--- src/rtl/mult_acc_pipe_if.sv ---
// Sample bus for mult_acc_pipe: operands and per-sample control in, product and
// running accumulator out.
//
// Handshake: valid-only, no ready. The source presents one sample per clock,
// qualified by valid_i. The block never stalls. valid_o pulses for one cycle
// when data_o/acc_o carry the result of a valid sample, and is otherwise 0.
interface mult_acc_pipe_if #(
  parameter int DATA_WIDTH_1 = 8,
  parameter int DATA_WIDTH_2 = 8,
  parameter int ACC_WIDTH    = 24
);
  logic                                 valid_i;
  logic [DATA_WIDTH_1-1:0]              data1_i;
  logic [DATA_WIDTH_2-1:0]              data2_i;
  logic                                 acc_en_i;
  logic                                 clr_i;
  logic [DATA_WIDTH_1+DATA_WIDTH_2-1:0] data_o;
  logic [ACC_WIDTH-1:0]                 acc_o;
  logic                                 valid_o;
  logic                                 ovf_o;

  modport master (
    output valid_i, data1_i, data2_i, acc_en_i, clr_i,
    input  data_o, acc_o, valid_o, ovf_o
  );

  modport slave (
    input  valid_i, data1_i, data2_i, acc_en_i, clr_i,
    output data_o, acc_o, valid_o, ovf_o
  );
endinterface

--- src/rtl/mult_acc_pipe.sv ---
// Pipelined multiply-accumulate. Inputs are captured, then multiplied over
// PIPE_STAGES registers, then summed in a single-cycle accumulator stage.
module mult_acc_pipe #(
  parameter int DATA_WIDTH_1 = 8,
  parameter int DATA_WIDTH_2 = 8,
  parameter int PIPE_STAGES  = 2,
  parameter int ACC_WIDTH    = 24,
  parameter int SIGNED       = 0
) (
  input  logic            clk,
  input  logic            rst,
  mult_acc_pipe_if.slave  bus
);
  localparam int  PW        = DATA_WIDTH_1 + DATA_WIDTH_2;
  localparam int  EW        = ACC_WIDTH - PW;
  localparam bit  IS_SIGNED = (SIGNED != 0);

  // Capture register: operands and control sampled together.
  logic                    in_vld, in_en, in_clr;
  logic [DATA_WIDTH_1-1:0] in_a;
  logic [DATA_WIDTH_2-1:0] in_b;

  // Multiplier stages; index PIPE_STAGES-1 feeds the accumulator.
  logic [PIPE_STAGES-1:0]  st_vld, st_en, st_clr;
  logic [PW-1:0]           st_prod [PIPE_STAGES];

  logic [PW-1:0]           a_ext, b_ext, prod_c;
  logic [PW-1:0]           fin_prod;
  logic [ACC_WIDTH-1:0]    prod_ext;
  logic [ACC_WIDTH:0]      sum;
  logic                    ovf_step;

  logic [PW-1:0]           data_q;
  logic [ACC_WIDTH-1:0]    acc_q;
  logic                    valid_q, ovf_q;

  // Operands widened to the product width, so the low PW bits of the
  // product are exact for both signed and unsigned arithmetic.
  generate
    if (IS_SIGNED) begin : g_sext_ops
      assign a_ext = {{DATA_WIDTH_2{in_a[DATA_WIDTH_1-1]}}, in_a};
      assign b_ext = {{DATA_WIDTH_1{in_b[DATA_WIDTH_2-1]}}, in_b};
    end else begin : g_zext_ops
      assign a_ext = {{DATA_WIDTH_2{1'b0}}, in_a};
      assign b_ext = {{DATA_WIDTH_1{1'b0}}, in_b};
    end
  endgenerate

  assign prod_c   = a_ext * b_ext;
  assign fin_prod = st_prod[PIPE_STAGES-1];

  generate
    if (EW > 0) begin : g_ext_prod
      assign prod_ext = {{EW{IS_SIGNED & fin_prod[PW-1]}}, fin_prod};
    end else begin : g_same_width
      assign prod_ext = fin_prod;
    end
  endgenerate

  assign sum = {1'b0, acc_q} + {1'b0, prod_ext};

  always_comb begin
    ovf_step = 1'b0;
    if (IS_SIGNED)
      ovf_step = (acc_q[ACC_WIDTH-1] == prod_ext[ACC_WIDTH-1]) &&
                 (sum[ACC_WIDTH-1] != acc_q[ACC_WIDTH-1]);
    else
      ovf_step = sum[ACC_WIDTH];
  end

  always_ff @(posedge clk or posedge rst) begin
    if (rst) begin
      in_vld <= 1'b0;
      in_en  <= 1'b0;
      in_clr <= 1'b0;
      in_a   <= '0;
      in_b   <= '0;
      st_vld <= '0;
      st_en  <= '0;
      st_clr <= '0;
      for (int i = 0; i < PIPE_STAGES; i++) st_prod[i] <= '0;
    end else begin
      in_vld     <= bus.valid_i;
      in_en      <= bus.acc_en_i;
      in_clr     <= bus.clr_i;
      in_a       <= bus.data1_i;
      in_b       <= bus.data2_i;
      st_vld[0]  <= in_vld;
      st_en[0]   <= in_en;
      st_clr[0]  <= in_clr;
      st_prod[0] <= prod_c;
      for (int i = 1; i < PIPE_STAGES; i++) begin
        st_vld[i]  <= st_vld[i-1];
        st_en[i]   <= st_en[i-1];
        st_clr[i]  <= st_clr[i-1];
        st_prod[i] <= st_prod[i-1];
      end
    end
  end

  // Accumulator stage: bubbles leave data, accumulator and overflow untouched.
  always_ff @(posedge clk or posedge rst) begin
    if (rst) begin
      data_q  <= '0;
      acc_q   <= '0;
      valid_q <= 1'b0;
      ovf_q   <= 1'b0;
    end else begin
      valid_q <= st_vld[PIPE_STAGES-1];
      if (st_vld[PIPE_STAGES-1]) begin
        data_q <= fin_prod;
        if (st_clr[PIPE_STAGES-1]) begin
          acc_q <= st_en[PIPE_STAGES-1] ? prod_ext : '0;
          ovf_q <= 1'b0;
        end else if (st_en[PIPE_STAGES-1]) begin
          acc_q <= sum[ACC_WIDTH-1:0];
          ovf_q <= ovf_q | ovf_step;
        end
      end
    end
  end

  assign bus.data_o  = data_q;
  assign bus.acc_o   = acc_q;
  assign bus.valid_o = valid_q;
  assign bus.ovf_o   = ovf_q;
endmodule
--- src/flat_wrapper.sv ---
// flat-port wrapper written by rule: the top's interface ports become plain ports
module mult_acc_pipe_flat 
#(
  parameter int DATA_WIDTH_1 = 8,
  parameter int DATA_WIDTH_2 = 8,
  parameter int PIPE_STAGES  = 2,
  parameter int ACC_WIDTH    = 24,
  parameter int SIGNED       = 0
)
  (clk, rst, bus_valid_i, bus_data1_i, bus_data2_i, bus_acc_en_i, bus_clr_i, bus_data_o, bus_acc_o, bus_valid_o, bus_ovf_o);
  mult_acc_pipe_if #(.DATA_WIDTH_1(DATA_WIDTH_1), .DATA_WIDTH_2(DATA_WIDTH_2), .ACC_WIDTH(ACC_WIDTH)) bus_i ();
  input  logic clk;
  input  logic rst;
  input wire logic [$bits(bus_i.valid_i)-1:0] bus_valid_i;
  input wire logic [$bits(bus_i.data1_i)-1:0] bus_data1_i;
  input wire logic [$bits(bus_i.data2_i)-1:0] bus_data2_i;
  input wire logic [$bits(bus_i.acc_en_i)-1:0] bus_acc_en_i;
  input wire logic [$bits(bus_i.clr_i)-1:0] bus_clr_i;
  output wire logic [$bits(bus_i.data_o)-1:0] bus_data_o;
  output wire logic [$bits(bus_i.acc_o)-1:0] bus_acc_o;
  output wire logic [$bits(bus_i.valid_o)-1:0] bus_valid_o;
  output wire logic [$bits(bus_i.ovf_o)-1:0] bus_ovf_o;
  assign bus_i.valid_i = bus_valid_i;
  assign bus_i.data1_i = bus_data1_i;
  assign bus_i.data2_i = bus_data2_i;
  assign bus_i.acc_en_i = bus_acc_en_i;
  assign bus_i.clr_i = bus_clr_i;
  assign bus_data_o = bus_i.data_o;
  assign bus_acc_o = bus_i.acc_o;
  assign bus_valid_o = bus_i.valid_o;
  assign bus_ovf_o = bus_i.ovf_o;
  mult_acc_pipe #(.DATA_WIDTH_1(DATA_WIDTH_1), .DATA_WIDTH_2(DATA_WIDTH_2), .PIPE_STAGES(PIPE_STAGES), .ACC_WIDTH(ACC_WIDTH), .SIGNED(SIGNED)) u_core (.clk(clk), .rst(rst), .bus(bus_i));
endmodule
--- config.mk ---
export PLATFORM = ihp-sg13g2
export DESIGN_NAME = mult_acc_pipe_flat
export DESIGN_NICKNAME = d
export VERILOG_FILES = /design/src/rtl/mult_acc_pipe_if.sv /design/src/rtl/mult_acc_pipe.sv /design/src/flat_wrapper.sv
export SDC_FILE = /design/constraint.sdc
export NUM_CORES = 1
export LEC_CHECK = 0
export ABC_AREA = 1
export BUFFER_PORTS_ARGS = -buffer_cell sg13g2_buf_2
export CORE_MARGIN = 24
export CORE_UTILIZATION = 66
export CTS_BUF_LIST = sg13g2_buf_8
export DETAILED_ROUTE_END_ITERATION = 6
export PLACE_DENSITY_LB_ADDON = 0.15
export REMOVE_ABC_BUFFERS = 1
export SLEW_MARGIN = 20
export SYNTH_ARGS = -nofsm -noshare
export SYNTH_HDL_FRONTEND = slang
export SYNTH_SLANG_ARGS = --single-unit
--- constraint.sdc ---
create_clock -name clk -period 6.1 [get_ports clk]
set_input_delay 0.915 -clock clk [delete_from_list [all_inputs] [get_ports clk]]
set_output_delay 0.915 -clock clk [all_outputs]
set_load 0.01 [all_outputs]
==> results of run 1 <==
how the worst min path moves through the flow:
| stage | depth (start not counted) | startpoint | slack, ns | end |
|---|---|---|---|---|
| 2_1_floorplan | 0 | u_core.st_prod[16] | 0.18 | u_core.fin_prod[0] |
| 5_1_grt | 0 | u_core.st_prod[22] | 0.19 | u_core.fin_prod[6] |
| 3_5_place_dp | 0 | u_core.in_vld | 0.18 | u_core.st_vld[0] |
| 4_1_cts | 0 | u_core.st_prod[17] | 0.19 | u_core.fin_prod[1] |
| 3_3_place_gp | 0 | u_core.in_clr | 0.18 | u_core.st_clr[0] |
| 6_report | 0 | u_core.st_prod[17] | 0.19 | u_core.fin_prod[1] |
worst max-delay path, delay by kind of cell, from the launching register on:
family | cells | cell delay (ns)
buf+inv | 1 | 0.17
simple gates | 18 | 1.80
compound gates | 3 | 0.34
flops | 1 | 0.23
cells by family after synthesis:
| group | count (synthesis) | share of synthesized area [%] |
|---|---|---|
| AOI/OAI and AO/OA | 105 | 8.867 |
| muxes | 13 | 2.003 |
| buffers and inverters | 129 | 8.642 |
| and+or+nand+nor | 411 | 29.33 |
| xor gates and xnor gates | 81 | 9.982 |
| DFF | 99 | 41.18 |
synthesized netlist by cell type, drive strengths merged:
| library cell | number |
|---|---|
| a22oi | 19 |
| nand4 | 3 |
| nand2 | 213 |
| a21oi | 56 |
| mux2 | 13 |
| xor2 | 42 |
| nand2b | 22 |
| nor2 | 64 |
| buf | 26 |
| inv | 103 |
| and2 | 7 |
| a221oi | 1 |
| nor4 | 1 |
| o21ai | 25 |
| or2 | 1 |
| nand3 | 69 |
| nor2b | 19 |
| a21o | 4 |
| and3 | 1 |
| xnor2 | 39 |
| nand3b | 11 |
| dfrbpq | 99 |
layout make-up:
cell class,instances,area [um^2],area share [%]
clock buffer,17,401.0,3.195
clock inverter,13,70.76,0.5638
inverter,103,566.1,4.511
multi-input combinational,610,5911,47.10
sequential,99,4850,38.64
timing repair buffer,88,751.2,5.985
sequential cells by signal, indices dropped and copies added (netlist names):
| register | count |
|---|---|
| u_core.st_vld | 2 |
| u_core.in_b | 8 |
| u_core.bus.acc_o | 24 |
| u_core.st_clr | 2 |
| u_core.in_en | 1 |
| u_core.in_a | 8 |
| u_core.st_en | 2 |
| u_core.in_clr | 1 |
| u_core.fin_prod | 16 |
| u_core.bus.data_o | 16 |
| u_core.bus.ovf_o | 1 |
| u_core.in_vld | 1 |
| u_core.bus.valid_o | 1 |
| u_core.st_prod | 16 |
cell usage in the layout, fill, tap and decap left out, drive strengths merged:
cell    synthesis  layout
a21o            4       4
a21oi          56      56
a221oi          1       1
a22oi          19      19
and2            7       7
and3            1       1
buf            26     105
dfrbpq         99      99
inv           103     116
mux2           13      13
nand2         213     213
nand2b         22      22
nand3          69      69
nand3b         11      11
nand4           3       3
nor2           64      64
nor2b          19      19
nor4            1       1
o21ai          25      25
or2             1       1
xnor2          39      39
xor2           42      42
layer usage:
metal | global-route usage [%] | vias up | share of wire [%]
Metal4 | 0.1882 | 6 | 6.2
Metal1 | - | 2911 | -
Metal3 | 11.24 | 220 | 39
Metal5 | 0 | - | 0.077
Metal2 | 21.49 | 2415 | 54
power breakdown:
part / internal (mW) / switching (mW)
clock: 0.210 / 0.165
sequential: 1.10 / 0.0815
combinational: 0.294 / 0.386
total: 1.60 / 0.632
==> metrics.md, run 1 <==
| Metric | Value |
|---|---|
| Well tap count | `0` |
| RR Endpoint | `u_core.bus.acc_o[23]` |
| CP Capture Point | `u_core.bus.acc_o[23]` |
| Post-Syn Area | `11,780 um^2` |
| Post_cts resized | `0` |
| WL Metal4 | `1198 um` |
| Dpl hpwl | `15,520 um` |
| Routed length on Metal3 | `7629 um` |
| Final core utilization | `73.18%` |
| RSZ-0062 raised after global routing | `false` |
| Placed Cells | `900` |
| Synth top area share | `between 40% and 50%` |
| Die Wd | `about 180 um` |
| Drt total wl | `19,430 um` |
| Grt ovf | `0` |
| Max Clk Rate | `376.7 MHz` |
| Synth cell types | `32` |
| First-pass GRT wire length | `31,900 um` |
| Setup Buffers After CTS | `0` |
| Synthesized instance count | `around 840` |
| Failing checks | `fanout limit` |
| Slew margin rel. | `90.52%` |
| Critical Path AT | `2.77 ns` |
| CTS Sinks | `99` |
| Largest net degree at the start of global routing | `17` |
| DRC viols | `0` |
| Metal2 Wirelength | `10,590 um` |
| I/O Pins | `63` |
| Reg2Reg Depth | `22` |
| Crit path kind | `flip-flop to flip-flop` |
| Root buf cell | `buf_8` |
| Critical path, cell by cell | `nand2_1 -> nand2b_1 -> o21ai_1 -> nand2_1 -> o21ai_1 -> a21oi_1 -> nor2_1 -> nand2_1 -> and2_1 -> or2_1 -> nand2b_1 -> nand3b_1 -> nand2b_1 -> nand3_1 -> nand2b_1 -> nand4_1 -> nand3_1 -> buf_1 -> nand3_1 -> nand2b_1 -> nand3_1 -> nand2_1` |
| Pleak | `approximately 360 nW` |
| Syn Area/Cell | `14.06 um^2` |
| Worst flop-to-flop path startpoint | `u_core.fin_prod[0]` |
| Worst setup SP type | `flip-flop` |
| R2R setup slack | `3.45 ns` |
| Layout cell share with drive strength beyond 1 | `14.73%` |
| Fin crit share | `43.52%` |
| Final Hold Vio Count | `0` |
| Main area contributors after synthesis | `dfrbpq_1 41%, nand2_1 11%, nand3_1 5.3%` |
| Min cycle time layout | `2.655 ns` |
| Row count | `34` |
| Filler cells | `795` |
| DP Area | `12,080 um^2` |
| Worst-margin pin slew | `between 0.2 and 0.25 ns` |
| Post-place setup slack | `about 3.6 ns` |
| Synthesis Warnings | `1` |
| Final GP Congestion | `between 0.5 and 0.6` |
| Setup-failing EPs final | `0` |
| Area growth syn-to-layout | `6.546%` |
| Outcome | `finished, violations left` |
| First drt pass iteration count | `4` |
| Worst Setup SP | `u_core.fin_prod[0]` |
| Longest Clk Path Bufs | `2` |
| Critical path's most frequent cell | `nand2b_1` |
| Core area | `17,150 um^2` |
| 1st-iter DRT viols | `~320` |
| Req. time, crit path | `a little over 6 ns` |
| CP peak stage delay | `roughly 0.23 ns` |
| Vert. Die Dim | `181.6 um` |
| Fin worst setup slack | `between 3 and 4 ns` |
| Drt wl/cell | `20.89 um` |
| Pwr Density | `roughly 180 nW/um^2` |
| Worst hold margin | `0.1901 ns` |
| Sequential-to-total area share from yosys stat | `41.18%` |
| Die ar. | `32,980 um^2` |
| Setup tns final | `0 ns` |
| Tot GR Track Use | `7.932%` |
| Routed vias | `5,552` |
| Initial antenna violation count | `0` |
| Clock skew | `0.005180 ns` |
| Max Slew Vio Count | `0` |
| Maximum vdd drop | `4348 uV` |
| Via/cell ratio | `approximately 6` |
| Starting Density | `approximately 70%` |
| Vias in the first global route | `5,286` |
| Post-CTS Hold Buffers | `0` |
| Num CTS Buffers | `17` |
| Fin area | `12,550 um^2` |
| Max-fanout violation count | `1` |
| CP max stage cell | `dfrbpq_1` |
| Cell taking the most area after synthesis | `dfrbpq_1` |
| Worst min path class | `flip-flop to flip-flop` |
| Max H-tree Level | `4` |
| Port-buffer cells | `between 60 and 70` |
| Design Power | `2.234 mW` |
| Final nets | `940` |
| Flops & latches, synth | `99` |
| Max FO, Critical Path | `6` |
| CTS tree | `done` |
| Max Cap Viol | `0` |
| Finished Layout Cells | `930` |
| Critical Path End Type | `flip-flop` |
| Worst-Skew Late Latency | `0.23 ns` |
| Diode count | `0` |
| Routed Antenna Nets | `0` |
| Clock slew at reported path FFs | `approximately 0.030 ns` |
Note: power is estimated with default switching activity, not from simulation.
==> run 2, diff against run 1 <==
CORE_UTILIZATION = 62   (was 66)
clock period = 2.6 ns   (was 6.1 ns; I/O delays follow)
==> run 2 against run 1 <==
The flow still finishes with violations (fanout limit). Critical path type unchanged. Routed wire length increased by 0.99%. Largest power group unchanged. Worst hold slack worse by 0.0031 ns. Non-clock buffer count increased by 35.
==> metrics.md, run 2 (synthesis results as in run 1) <==
| Metric | Value |
|---|---|
| Outcome | `finished, violations left` |
| Failing checks | `fanout limit` |
| First drt pass iteration count | `5 (+1)` |
| Fin crit share | `93.39% (+50 points)` |
| Pwr Density | `410.9 nW/um^2 (+130%)` |
| Register Area | `4872 um^2 (+0.45%)` |
| First-pass GRT wire length | `31,150 um (-2.3%)` |
| Max Cap Viol | `0 (unchanged)` |
| Final nets | `975 (+3.7%)` |
| Worst setup SP type | `flip-flop` |
| Top Family by Delay on Critical Path | `XOR/XNOR gates` |
| Max-fanout violation count | `1 (unchanged)` |
| Post-CTS Hold Buffers | `0 (unchanged)` |
| Max Clk Rate | `411.8 MHz (+9.3%)` |
| Commonest non-fill, non-tap cell in the layout | `nand2_1` |
| Worst flop-to-flop path startpoint | `u_core.in_b[6]` |
| DP Area | `12,110 um^2 (+0.28%)` |
| Fin area | `12,880 um^2 (+2.6%)` |
| Initial antenna violation count | `0 (unchanged)` |
| Design Power | `5.291 mW (+140%)` |
| Vias in the first global route | `5,195 (-1.7%)` |
| Tot GR Track Use | `7.582% (-0.35 points)` |
| Core area | `18,230 um^2 (+6.3%)` |
| Slew margin rel. | `84.60% (-5.9 points)` |
| Routed Antenna Nets | `0 (unchanged)` |
| Row count | `35 (+2.9%)` |
| Max H-tree Level | `4 (unchanged)` |
| Maximum vdd drop | `13,540 uV (+210%)` |
| Multi-input gate area | `5935 um^2 (+0.40%)` |
| Die ar. | `34,530 um^2 (+4.7%)` |
| Num CTS Buffers | `17 (unchanged)` |
| Crit path buf inv count | `0 (-1)` |
| Worst-margin pin slew | `0.3861 ns (+0.1484 ns)` |
| Critical Path AT | `2.53 ns (-0.24 ns)` |
| Well tap count | `0 (unchanged)` |
| RR Endpoint | `u_core.st_prod[30]` |
| Routed length on Metal3 | `7723 um (+1.2%)` |
| Port-buffer cells | `62 (unchanged)` |
| CP peak stage delay | `0.25 ns (+0.02 ns)` |
| Via/cell ratio | `5.842 (-2.1%)` |
| Final Hold Vio Count | `0 (unchanged)` |
| CTS tree | `done` |
| Worst hold margin | `0.1870 ns (-0.003098 ns)` |
| Root buf cell | `buf_8` |
| Longest Clk Path Bufs | `2 (unchanged)` |
| R2R setup slack | `0.17 ns (-3.27 ns)` |
| Clock skew | `0.008676 ns (+0.003497 ns)` |
| Metal2 Wirelength | `10,790 um (+1.9%)` |
| Die Wd | `185.8 um (+2.3%)` |
| 1st-iter DRT viols | `331 (+2.5%)` |
| Final core utilization | `70.65% (-2.5 points)` |
| Layout cell share with drive strength beyond 1 | `16.48% (+1.7 points)` |
| Filler cells | `885 (+11%)` |
| I/O Pins | `63 (unchanged)` |
| Reg2Reg Depth | `19 (-14%)` |
| Diode count | `0 (unchanged)` |
| Routed vias | `5,638 (+1.5%)` |
| CP max stage cell | `dfrbpq_2` |
| Largest register FFs | `24 (unchanged)` |
| Worst-Skew Late Latency | `0.23 ns (about the same)` |
| Hold Crit Start | `u_core.st_en[0]` |
| Req. time, crit path | `2.70 ns (-3.51 ns)` |
| DRC viols | `0 (unchanged)` |
| Critical Path End Type | `flip-flop` |
| Worst min path class | `flip-flop to flip-flop` |
| CP Capture Point | `u_core.st_prod[30]` |
| Max FO, Critical Path | `8 (+2)` |
| Max Slew Vio Count | `0 (unchanged)` |
| Clock slew at reported path FFs | `0.03 ns (about the same)` |
| Critical path, cell by cell | `nand2_2 -> xnor2_1 -> xnor2_1 -> xnor2_1 -> xnor2_1 -> xnor2_1 -> xnor2_1 -> xor2_1 -> xnor2_1 -> nand2_2 -> nor2b_2 -> nand2_2 -> nand2_2 -> nand3_1 -> nand2_2 -> nand3_1 -> nand2_2 -> nand2_1 -> nand2_1` |
| WL Metal4 | `1109 um (-7.4%)` |
| Starting Density | `64.63% (-4.1 points)` |
| Largest net degree at the start of global routing | `17 (unchanged)` |
| Dpl hpwl | `15,560 um (+0.25%)` |
| Final GP Congestion | `0.4843 (-5.9%)` |
| Leading cell types in the layout, fill and taps excluded | `168 x nand2_1, 113 x inv_1, 87 x dfrbpq_1` |
| Grt ovf | `0 (unchanged)` |
| Vert. Die Dim | `185.8 um (+2.3%)` |
| Setup-failing EPs final | `0 (unchanged)` |
| Levels on crit path | `19 (-14%)` |
| CTS Sinks | `99 (unchanged)` |
| Critical path's most frequent cell | `xnor2_1` |
| Drt wl/cell | `20.34 um (-2.7%)` |
| Worst Setup SP | `u_core.in_b[6]` |
| Area growth syn-to-layout | `9.319%` |
| Pleak | `408.5 nW (+13%)` |
| Min cycle time layout | `2.428 ns (-0.2268 ns)` |
| Drt total wl | `19,620 um (+0.99%)` |
| Crit path kind | `flip-flop to flip-flop` |
run 2: worst min path at each step:
stage / end / slack [ns] / depth (start not counted)
finish: u_core.st_en[1] / 0.19 / 0
global route: u_core.fin_prod[4] / 0.19 / 0
CTS: u_core.st_en[1] / 0.18 / 0
detailed placement: u_core.fin_prod[13] / 0.18 / 0
global placement: u_core.fin_prod[15] / 0.18 / 0
floorplan: u_core.fin_prod[0] / 0.18 / 0
run 2: worst register-to-register path: cells and delay by family, from the launching register on:
| family | cells | stage delay [ns] |
|---|---|---|
| xor gates and xnor gates | 8 | 1.23 |
| DFF | 1 | 0.25 |
| and+or+nand+nor | 11 | 0.83 |
run 2: layout make-up:
type | count | area share, %
multi-input combinational | 610 | 46.09
clock inverter | 13 | 0.5495
clock buffer | 17 | 3.114
timing repair buffer | 123 | 8.017
sequential | 99 | 37.83
inverter | 103 | 4.396
run 2: where the power goes:
part | switching [mW] | internal (mW) | total (mW)
logic | 0.914 | 0.747 | 1.66
registers | 0.185 | 2.58 | 2.76
clock network | 0.374 | 0.492 | 0.866
run 2: routing by layer:
layer | track usage (%) | share of wire (%) | up-vias
Metal5 | 0 | 0 | -
Metal1 | - | - | 2988
Metal3 | 10.89 | 39 | 204
Metal2 | 20.48 | 55 | 2446
Metal4 | 0.07862 | 5.7 | 0
run 2: metrics by stage:
stage / instances / setup TNS (ns) / setup WS (ns)
floorplan: 812 / 0 / 0.2971
global placement: 902 / 0 / 0.2558
detailed placement: 902 / 0 / 0.1333
CTS: 932 / 0 / 0.07864
global route: 965 / -0.1522 / -0.06153
finish: 965 / 0 / 0.1719
run 2: what timing repair did:
item                                    4_1_cts  5_1_grt
endpoints found under the setup margin        0       13
gates resized for setup                       0       20
setup buffers                                 0       33
hold endpoints to repair                      0        0
==> run 3, diff against run 2 <==
==> constraint.sdc (replaced) <==
create_clock -name clk -period 2.6 [get_ports clk]
set_input_delay 0.26 -clock clk [delete_from_list [all_inputs] [get_ports clk]]
set_output_delay 0.26 -clock clk [all_outputs]
set_load 0.01 [all_outputs]
==> run 3 against run 2 <==
The run still ends with fanout limit unresolved. Sequential share of layout area grew 0.49 points. Flip-flop and latch count unchanged. Final area fell by 1.3%. Combinational power down 3%. Non-clock buffer count fell by 18. Sequential power about the same. Via count shrank 2.4%. Count of clock-buffer cells in the layout did not move. Register-to-register slack improved by 0.05 ns. Largest cell class unchanged.
==> metrics.md, run 3 (synthesis results as in run 1) <==
| Metric | Value |
|---|---|
| Outcome | `finished, violations left` |
| Failing checks | `fanout limit` |
| Root buf cell | `buf_8` |
| I/O Pins | `63 (unchanged)` |
| Routed vias | `5,505 (-2.4%)` |
| Layout cell share with drive strength beyond 1 | `16.37% (-0.11 points)` |
| Area growth syn-to-layout | `7.948%` |
| Routed length on Metal3 | `7683 um (-0.52%)` |
| Worst setup SP type | `flip-flop` |
| WL Metal4 | `864 um (-22%)` |
| Crit path kind | `flip-flop to flip-flop` |
| Max Slew Vio Count | `0 (unchanged)` |
| Post-CTS Hold Buffers | `0 (unchanged)` |
| Max H-tree Level | `4 (unchanged)` |
| Slew margin rel. | `89.65% (+5.0 points)` |
| Fin crit share | `91.37% (-2.0 points)` |
| Die Wd | `185.8 um (unchanged)` |
| Max Clk Rate | `421.0 MHz (+2.2%)` |
| Num CTS Buffers | `17 (unchanged)` |
| Port-buffer cells | `62 (unchanged)` |
| Initial antenna violation count | `0 (unchanged)` |
| Worst-margin pin slew | `0.2596 ns (-0.1265 ns)` |
| Commonest non-fill, non-tap cell in the layout | `nand2_1` |
| Min cycle time layout | `2.376 ns (-0.05262 ns)` |
| Final nets | `957 (-1.8%)` |
| First drt pass iteration count | `4 (-1)` |
| Register Area | `4873 um^2 (about the same)` |
| Clock skew | `0.006003 ns (-0.002673 ns)` |
| Vert. Die Dim | `185.8 um (unchanged)` |
| RSZ-0062 raised after global routing | `true` |
| Well tap count | `0 (unchanged)` |
| Critical Path End Type | `flip-flop` |
| Largest net degree at the start of global routing | `17 (unchanged)` |
| Fin area | `12,720 um^2 (-1.3%)` |
| Finished Layout Cells | `947 (-1.9%)` |
| Grt ovf | `0 (unchanged)` |
| Final GP Congestion | `0.4989 (+3.0%)` |
| Die ar. | `34,530 um^2 (unchanged)` |
| Max-fanout violation count | `1 (unchanged)` |
| Dpl hpwl | `15,870 um (+2.0%)` |
| Largest register FFs | `24 (unchanged)` |
| Max FO, Critical Path | `8 (unchanged)` |
| Clock slew at reported path FFs | `0.03 ns (about the same)` |
| Final core utilization | `69.77% (-0.89 points)` |
| CTS Sinks | `99 (unchanged)` |
| Max Cap Viol | `0 (unchanged)` |
| Critical Path AT | `2.49 ns (-0.04 ns)` |
| Final Hold Vio Count | `0 (unchanged)` |
| Pleak | `417.3 nW (+2.2%)` |
| Routed Antenna Nets | `0 (unchanged)` |
| Multi-input gate area | `5928 um^2 (-0.12%)` |
| Core area | `18,230 um^2 (unchanged)` |
| Longest Clk Path Bufs | `2 (unchanged)` |
| Tot GR Track Use | `7.791% (+0.21 points)` |
| Drt wl/cell | `20.59 um (+1.2%)` |
| Drt total wl | `19,490 um (-0.66%)` |
| Worst min path class | `input pin to flip-flop` |
| Filler cells | `891 (+0.68%)` |
| Row count | `35 (unchanged)` |
| DRC viols | `0 (unchanged)` |
| Pwr Density | `412.4 nW/um^2 (+0.38%)` |
| Worst-Skew Late Latency | `0.23 ns (about the same)` |
| CTS tree | `done` |
| Metal2 Wirelength | `10,950 um (+1.4%)` |
| Placed Cells | `901 (-0.11%)` |
| 1st-iter DRT viols | `301 (-9.1%)` |
| Via/cell ratio | `5.813 (-0.50%)` |
| Setup-failing EPs final | `0 (unchanged)` |
| Maximum vdd drop | `5156 uV (-62%)` |
| Vias in the first global route | `5,271 (+1.5%)` |
| Starting Density | `64.63% (unchanged)` |
| Diode count | `0 (unchanged)` |
| First-pass GRT wire length | `31,840 um (+2.2%)` |
| Design Power | `5.244 mW (-0.88%)` |
| Req. time, crit path | `2.71 ns (about the same)` |
| DP Area | `12,090 um^2 (-0.22%)` |
| Leading cell types in the layout, fill and taps excluded | `169 x nand2_1, 113 x inv_1, 86 x dfrbpq_1` |
## run 3: through the flow
step	hold slack, ns	TNS, ns	setup slack (ns)
6_report	0.1112	0	0.2245
4_1_cts	0.09898	0	0.1243
2_1_floorplan	0.1836	0	0.4271
3_5_place_dp	0.1842	0	0.1435
5_1_grt	0.07754	-0.03105	-0.02137
3_3_place_gp	0.1839	0	0.2571
## run 3: repair_timing
action                     in CTS  in global routing
resized for setup               0                 18
setup buffers                   0                 16
setup endpoints to repair       0                 14
## run 3: path summary, 6_finish.rpt
| path | start | endpoint | slack [ns] | cells after the start |
|---|---|---|---|---|
| setup reg to reg | u_core.in_a[2] | u_core.st_prod[31] | 0.22 | 21 |
| setup / recovery | u_core.in_a[2] | u_core.st_prod[31] | 0.22 | 21 |
| hold reg to reg | u_core.st_prod[17] | u_core.fin_prod[1] | 0.19 | 0 |
| max in group asynchronous | rst | u_core.bus.acc_o[16] | 1.42 | 5 |
| min in group asynchronous | rst | u_core.fin_prod[14] | 0.45 | 2 |
| hold / removal | bus_data2_i[1] | u_core.in_b[1] | 0.11 | 1 |
## run 3: power by group
group	switching, mW	total, mW	internal (mW)
clock	0.380	0.872	0.492
combinational	0.898	1.61	0.711
sequential	0.184	2.76	2.58
total	1.46	5.24	3.78
## run 3: final cells by class
type	count	share of cell area, %
clock inverters	13	0.5565
repair buffers	105	6.892
clock buffers	17	3.154
flip-flops and latches	99	38.33
inverters	103	4.452
multi-input cells	610	46.62
## run 3: worst max-delay path, stage by stage, from the launching register on
cell and delay, ns:
dfrbpq_2 0.26, nand2_2 0.08, xnor2_1 0.16, nor2_1 0.07, nor2_2 0.07, xor2_1 0.18
xnor2_1 0.16, a21oi_2 0.11, nand3_1 0.09, nand3_1 0.13, nand2_2 0.07, xnor2_1 0.15
nand3_1 0.13, nand2_2 0.06, nand2_2 0.05, nand2_2 0.04, nand3_1 0.11, nand2_2 0.05
nand3_1 0.12, nand2_2 0.06, nand2_1 0.05, nand2_1 0.03
## run 3: layer usage
| metal | GRT usage (%) | share of wire [%] | up-vias |
|---|---|---|---|
| Metal5 | 0 | 0 | - |
| Metal4 | 0.3276 | 4.4 | 0 |
| Metal3 | 10.94 | 39 | 162 |
| Metal2 | 21.12 | 56 | 2406 |
| Metal1 | - | - | 2937 |
